$ cat src/rtl/fb_coef_reader_if.sv
// rtl/fb_coef_reader_if.sv - table fetch and coefficient stream bundle for fb_coef_reader
interface fb_coef_reader_if #(
    parameter int WIDTH_A = 12
) ();
    logic [WIDTH_A-1:0] rom_addr;
    logic [15:0]        rom_coef;
    logic [15:0]        coef_data;
    logic [WIDTH_A-1:0] coef_idx;
    logic               coef_valid;
    logic               coef_ready;
    logic               coef_last;

    modport master (
        output rom_addr,
        input  rom_coef,
        output coef_data,
        output coef_idx,
        output coef_valid,
        input  coef_ready,
        output coef_last
    );

    modport slave (
        input  rom_addr,
        output rom_coef,
        input  coef_data,
        input  coef_idx,
        input  coef_valid,
        output coef_ready,
        input  coef_last
    );
endinterface

$ cat src/rtl/fb_coef_reader.sv
// rtl/fb_coef_reader.sv - windowed sequential reader of the twiddle table onto a valid/ready stream
module fb_coef_reader #(
    parameter int WIDTH_A = 12,
    parameter int DEPTH   = 40
) (
    input  logic               clk,
    input  logic               rst,
    input  logic               start,
    input  logic [WIDTH_A-1:0] base,
    input  logic [WIDTH_A-1:0] len,
    output logic               busy,
    output logic               done,
    fb_coef_reader_if.master   cif
);
    typedef enum logic [1:0] {IDLE, RUN, DRAIN} state_t;

    state_t             state;
    logic [WIDTH_A-1:0] ptr;
    logic [WIDTH_A-1:0] remaining;
    logic               load;

    // The table answers in the same cycle, so the address is decoded, not registered.
    always_comb begin
        cif.rom_addr = (state == IDLE) ? '0 : ptr;
    end

    assign load = !cif.coef_valid || cif.coef_ready;

    always_ff @(posedge clk or posedge rst) begin
        if (rst) begin
            state          <= IDLE;
            ptr            <= '0;
            remaining      <= '0;
            busy           <= 1'b0;
            done           <= 1'b0;
            cif.coef_data  <= '0;
            cif.coef_idx   <= '0;
            cif.coef_valid <= 1'b0;
            cif.coef_last  <= 1'b0;
        end else begin
            done <= 1'b0;
            case (state)
                IDLE: begin
                    if (start) begin
                        if (len == '0) begin
                            done <= 1'b1;
                        end else begin
                            ptr       <= (base >= WIDTH_A'(DEPTH)) ? '0 : base;
                            remaining <= len;
                            busy      <= 1'b1;
                            state     <= RUN;
                        end
                    end
                end
                RUN: begin
                    // A consumed beat is replaced on the same edge, so no bubble at full rate.
                    if (load) begin
                        cif.coef_data  <= cif.rom_coef;
                        cif.coef_idx   <= ptr;
                        cif.coef_valid <= 1'b1;
                        cif.coef_last  <= (remaining == WIDTH_A'(1));
                        ptr            <= (ptr == WIDTH_A'(DEPTH - 1)) ? '0 : ptr + 1'b1;
                        remaining      <= remaining - 1'b1;
                        if (remaining == WIDTH_A'(1)) begin
                            state <= DRAIN;
                        end
                    end
                end
                DRAIN: begin
                    if (cif.coef_valid && cif.coef_ready) begin
                        cif.coef_valid <= 1'b0;
                        cif.coef_last  <= 1'b0;
                        done           <= 1'b1;
                        busy           <= 1'b0;
                        state          <= IDLE;
                    end
                end
                default: begin
                    busy  <= 1'b0;
                    state <= IDLE;
                end
            endcase
        end
    end
endmodule

$ cat src/flat_wrapper.sv
// flat-port wrapper written by rule: the top's interface ports become plain ports
module fb_coef_reader_flat 
#(
    parameter int WIDTH_A = 12,
    parameter int DEPTH   = 40
)
  (clk, rst, start, base, len, busy, done, cif_rom_addr, cif_rom_coef, cif_coef_data, cif_coef_idx, cif_coef_valid, cif_coef_ready, cif_coef_last);
  fb_coef_reader_if #(.WIDTH_A(WIDTH_A)) cif_i ();
  input  logic clk;
  input  logic rst;
  input  logic start;
  input  logic [WIDTH_A-1:0] base;
  input  logic [WIDTH_A-1:0] len;
  output logic busy;
  output logic done;
  output wire logic [$bits(cif_i.rom_addr)-1:0] cif_rom_addr;
  input wire logic [$bits(cif_i.rom_coef)-1:0] cif_rom_coef;
  output wire logic [$bits(cif_i.coef_data)-1:0] cif_coef_data;
  output wire logic [$bits(cif_i.coef_idx)-1:0] cif_coef_idx;
  output wire logic [$bits(cif_i.coef_valid)-1:0] cif_coef_valid;
  input wire logic [$bits(cif_i.coef_ready)-1:0] cif_coef_ready;
  output wire logic [$bits(cif_i.coef_last)-1:0] cif_coef_last;
  assign cif_rom_addr = cif_i.rom_addr;
  assign cif_i.rom_coef = cif_rom_coef;
  assign cif_coef_data = cif_i.coef_data;
  assign cif_coef_idx = cif_i.coef_idx;
  assign cif_coef_valid = cif_i.coef_valid;
  assign cif_i.coef_ready = cif_coef_ready;
  assign cif_coef_last = cif_i.coef_last;
  fb_coef_reader #(.WIDTH_A(WIDTH_A), .DEPTH(DEPTH)) u_core (.clk(clk), .rst(rst), .start(start), .base(base), .len(len), .busy(busy), .done(done), .cif(cif_i));
endmodule
$ cat config.mk
export PLATFORM = asap7
export DESIGN_NAME = fb_coef_reader_flat
export DESIGN_NICKNAME = d
export VERILOG_FILES = /design/src/rtl/fb_coef_reader_if.sv /design/src/rtl/fb_coef_reader.sv /design/src/flat_wrapper.sv
export SDC_FILE = /design/constraint.sdc
export NUM_CORES = 1
export LEC_CHECK = 0
export BUFFER_PORTS_ARGS = -buffer_cell BUFx4_ASAP7_75t_R
export CAP_MARGIN = 40
export CORE_MARGIN = 2
export CORE_UTILIZATION = 55
export CORNER = WC
export CTS_CLUSTER_SIZE = 8
export DETAILED_ROUTE_END_ITERATION = 8
export PLACE_DENSITY = 0.78
export SYNTH_ARGS = -nofsm -noshare
export SYNTH_HDL_FRONTEND = slang
export SYNTH_SLANG_ARGS = --single-unit
$ cat constraint.sdc
# times in ps, capacitances in fF
create_clock -name clk -period 550 [get_ports clk]
set_input_delay 110 -clock clk [delete_from_list [all_inputs] [get_ports clk]]
set_output_delay 110 -clock clk [all_outputs]
set_load 0.5 [all_outputs]
==> reports/results.tsv <==
metric	value	unit
drtIter0Drc	156	
final_area	62.93	um2
vias_per_cell	6.576	
finalSetupViolCount	0	
die_area	180.6	um2
nFillCells	514	
yosysSeqAreaShare	44.85	%
dr.pass1.iters	3	
num_antenna_cells	0	
wl_m2	368	um
power_density	4892	mW/mm2
synth_top_area_cell	DFFASRHQNx1	
synth_common_cells	DFFASRHQNx1 (58), INVx1 (55), OA21x2 (43)	
area_growth	28.38	%
cts_made_buffers	9	
async_reset_ff_share	100.0	%
drv_cap	0	
p_leak	659.5	nW
grt_max_degree	56	
layout-drive-gt1-share	38.04	%
final_core_util	73.38	%
worst_pin_slew	254.4	ps
period_needed	509.4	ps
synth.cell_area	49.02	um2
yosys-top-cells-area	DFFASRHQNx1 (45%), OA21x2 (9.0%), INVx1 (4.9%)	
maxSlewHeadroom	20.51	%
clock.fmax	1963	MHz
num_vias	3801	
cts.htree.levels	3	
drv_slew	0	
dp_hpwl	854.4	um
wl_m4	91	um
rows	34	
crit_required	440	ps
wl_per_cell	1.867	um
ys_ff_latch	58	
placed_cell_area	61.47	um2
gr-usage-all-layers	7.268	%
fin_nets	550	
io_buffers	87	
wl	1079	um
cts-root-buf	BUFx2	
crit_arrival	399	ps
yosys.area.top_type_share	44.85	%
detail-route-antenna-nets	0	
rsz0062_at_grt	false	
grt_overflow	0	
start_util	57.16	%
die_w	13.44	um
cts_tree	built	
clock_latency	94	ps
status	finished, final reports clean	
finalPower	0.3078	mW
yosysWarnings	1	
start_kind	register	
end_kind	output pin	
r2r_start	u_core.state[0]	
yosysMostFrequentCell	DFFASRHQNx1	
core_area	85.76	um2
timing.hold.ws	53.58	ps
ctsHoldBuffers	0	
finalHoldViolations	0	
peakVddDrop	1.978	mV
drcViolationCount	0	
syn_area_per_cell	0.1343	um2
gp_congestion	0.5505	
m3WireLength	536	um
min_period_over_period	92.62	%
hp-start	len[4]	
multi_input_area	22.29	um2
fin_tns_setup	0	ps
critical_path_class	reg -> out	
clkSlewWorstSetupHoldPaths	50	ps
hold_path_class	in -> reg	
path_max_fanout	13	
grt_pass1_vias	3589	
synth_flop_cell	DFFASRHQNx1	
syn_inst	365	
cp-startpoint	u_core.state[1]	
synth.distinct_cells	30	
clockBufferDepth	2	
cts_sinks	58	
fin_skew	9.860	ps
ff_latch_area	21.99	um2
die_height	13.44	um
ios	88	
grt_pass1_wl	1721	um
==> area by class of cell <==
type / instances / share of cell area (%)
multi-input combinational: 220 / 35.43
sequential: 58 / 34.94
timing repair buffer: 102 / 16.17
inverter: 57 / 4.055
tie: 58 / 4.032
tap: 68 / 3.151
clock buffer: 12 / 1.807
clock inverter: 3 / 0.4171
==> path summary, 6_finish.rpt <==
kind                                       endpoint  slack, ps  depth (start not counted)
setup / recovery                    cif_rom_addr[6]         41                          4
hold / removal                  u_core.remaining[4]         54                          3
setup reg to reg                     u_core.ptr[11]         69                          7
hold reg to reg                 u_core.remaining[6]         84                          1
max in group asynchronous   u_core.cif.coef_data[2]        323                          3
min in group asynchronous  u_core.cif.coef_data[15]         75                          2
==> flip-flops by register name, indices dropped and copies added, names as in the netlist <==
signal	cells
u_core.cif.coef_data	16
u_core.cif.coef_idx	12
u_core.ptr	12
u_core.remaining	12
u_core.state	2
u_core.busy	1
u_core.cif.coef_last	1
u_core.cif.coef_valid	1
u_core.done	1
==> repair_timing <==
item                       4_1_cts  5_1_grt
setup buffers                    0        0
resized for setup                0        1
setup endpoints to repair        0       12
==> worst max-delay path, cell delays in order (launching register included) <==
cell	delay [ps]
DFFASRHQNx1	114
BUFx2	61
AND2x4	56
NOR2x1	25
BUFx4	46
==> where the power goes <==
part           switching (mW)  internal [mW]  total [mW]
combinational          0.0469         0.0662       0.114
clock                  0.0359         0.0283      0.0643
sequential             0.0183          0.112       0.130
==> cells in the final DEF (no fill, tap or decap), types with 2 or more instances in the layout <==
cell type    Yosys  layout
AND3x1          15      15
OR2x2           18      18
AO21x1          15      15
OR3x1           11      11
INVx1           55      54
BUFx10           0       2
AND2x2           5       4
DFFASRHQNx1     58      58
AOI22x1          3       3
OR4x1           10      10
INVx3            0       2
NAND2x1         22      22
OR5x1            2       2
TIEHIx1          1      58
NOR2x1          20      20
AND4x1          13      13
OAI22x1          6       6
AO22x1           2       2
OA211x2          5       5
BUFx4            0      87
AO32x1           6       6
INVx2            2       2
BUFx2           21      21
OAI21x1         10      10
BUFx6f           0       2
NOR3x1           2       2
AOI21x1          7       7
OA21x2          43      43
==> kinds of logic after synthesis <==
| group | after synthesis | synth area share [%] |
|---|---|---|
| compound gates | 100 | 22.75 |
| buf+inv | 86 | 9.697 |
| flops | 58 | 44.85 |
| other cells | 1 | 0.08923 |
| simple gates | 120 | 22.61 |
==> stage by stage <==
step                setup WS (ps)  std cells
finish                      40.57        578
global route                23.94        578
CTS                         9.472        578
detailed placement          62.37        563
global placement            65.06        563
floorplan                   116.4        422
==> layer usage <==
| metal | part of all wire, % | up-vias | track usage [%] |
|---|---|---|---|
| M7 | 0 | - | 0 |
| M6 | 0 | 0 | 0 |
| M5 | 7.7 | 0 | 3.844 |
| M4 | 8.4 | 65 | 2.239 |
| M3 | 50 | 265 | 14.74 |
| M2 | 34 | 2021 | 14.74 |
| M1 | - | 1450 | - |
(Power assumes the default switching activity.)
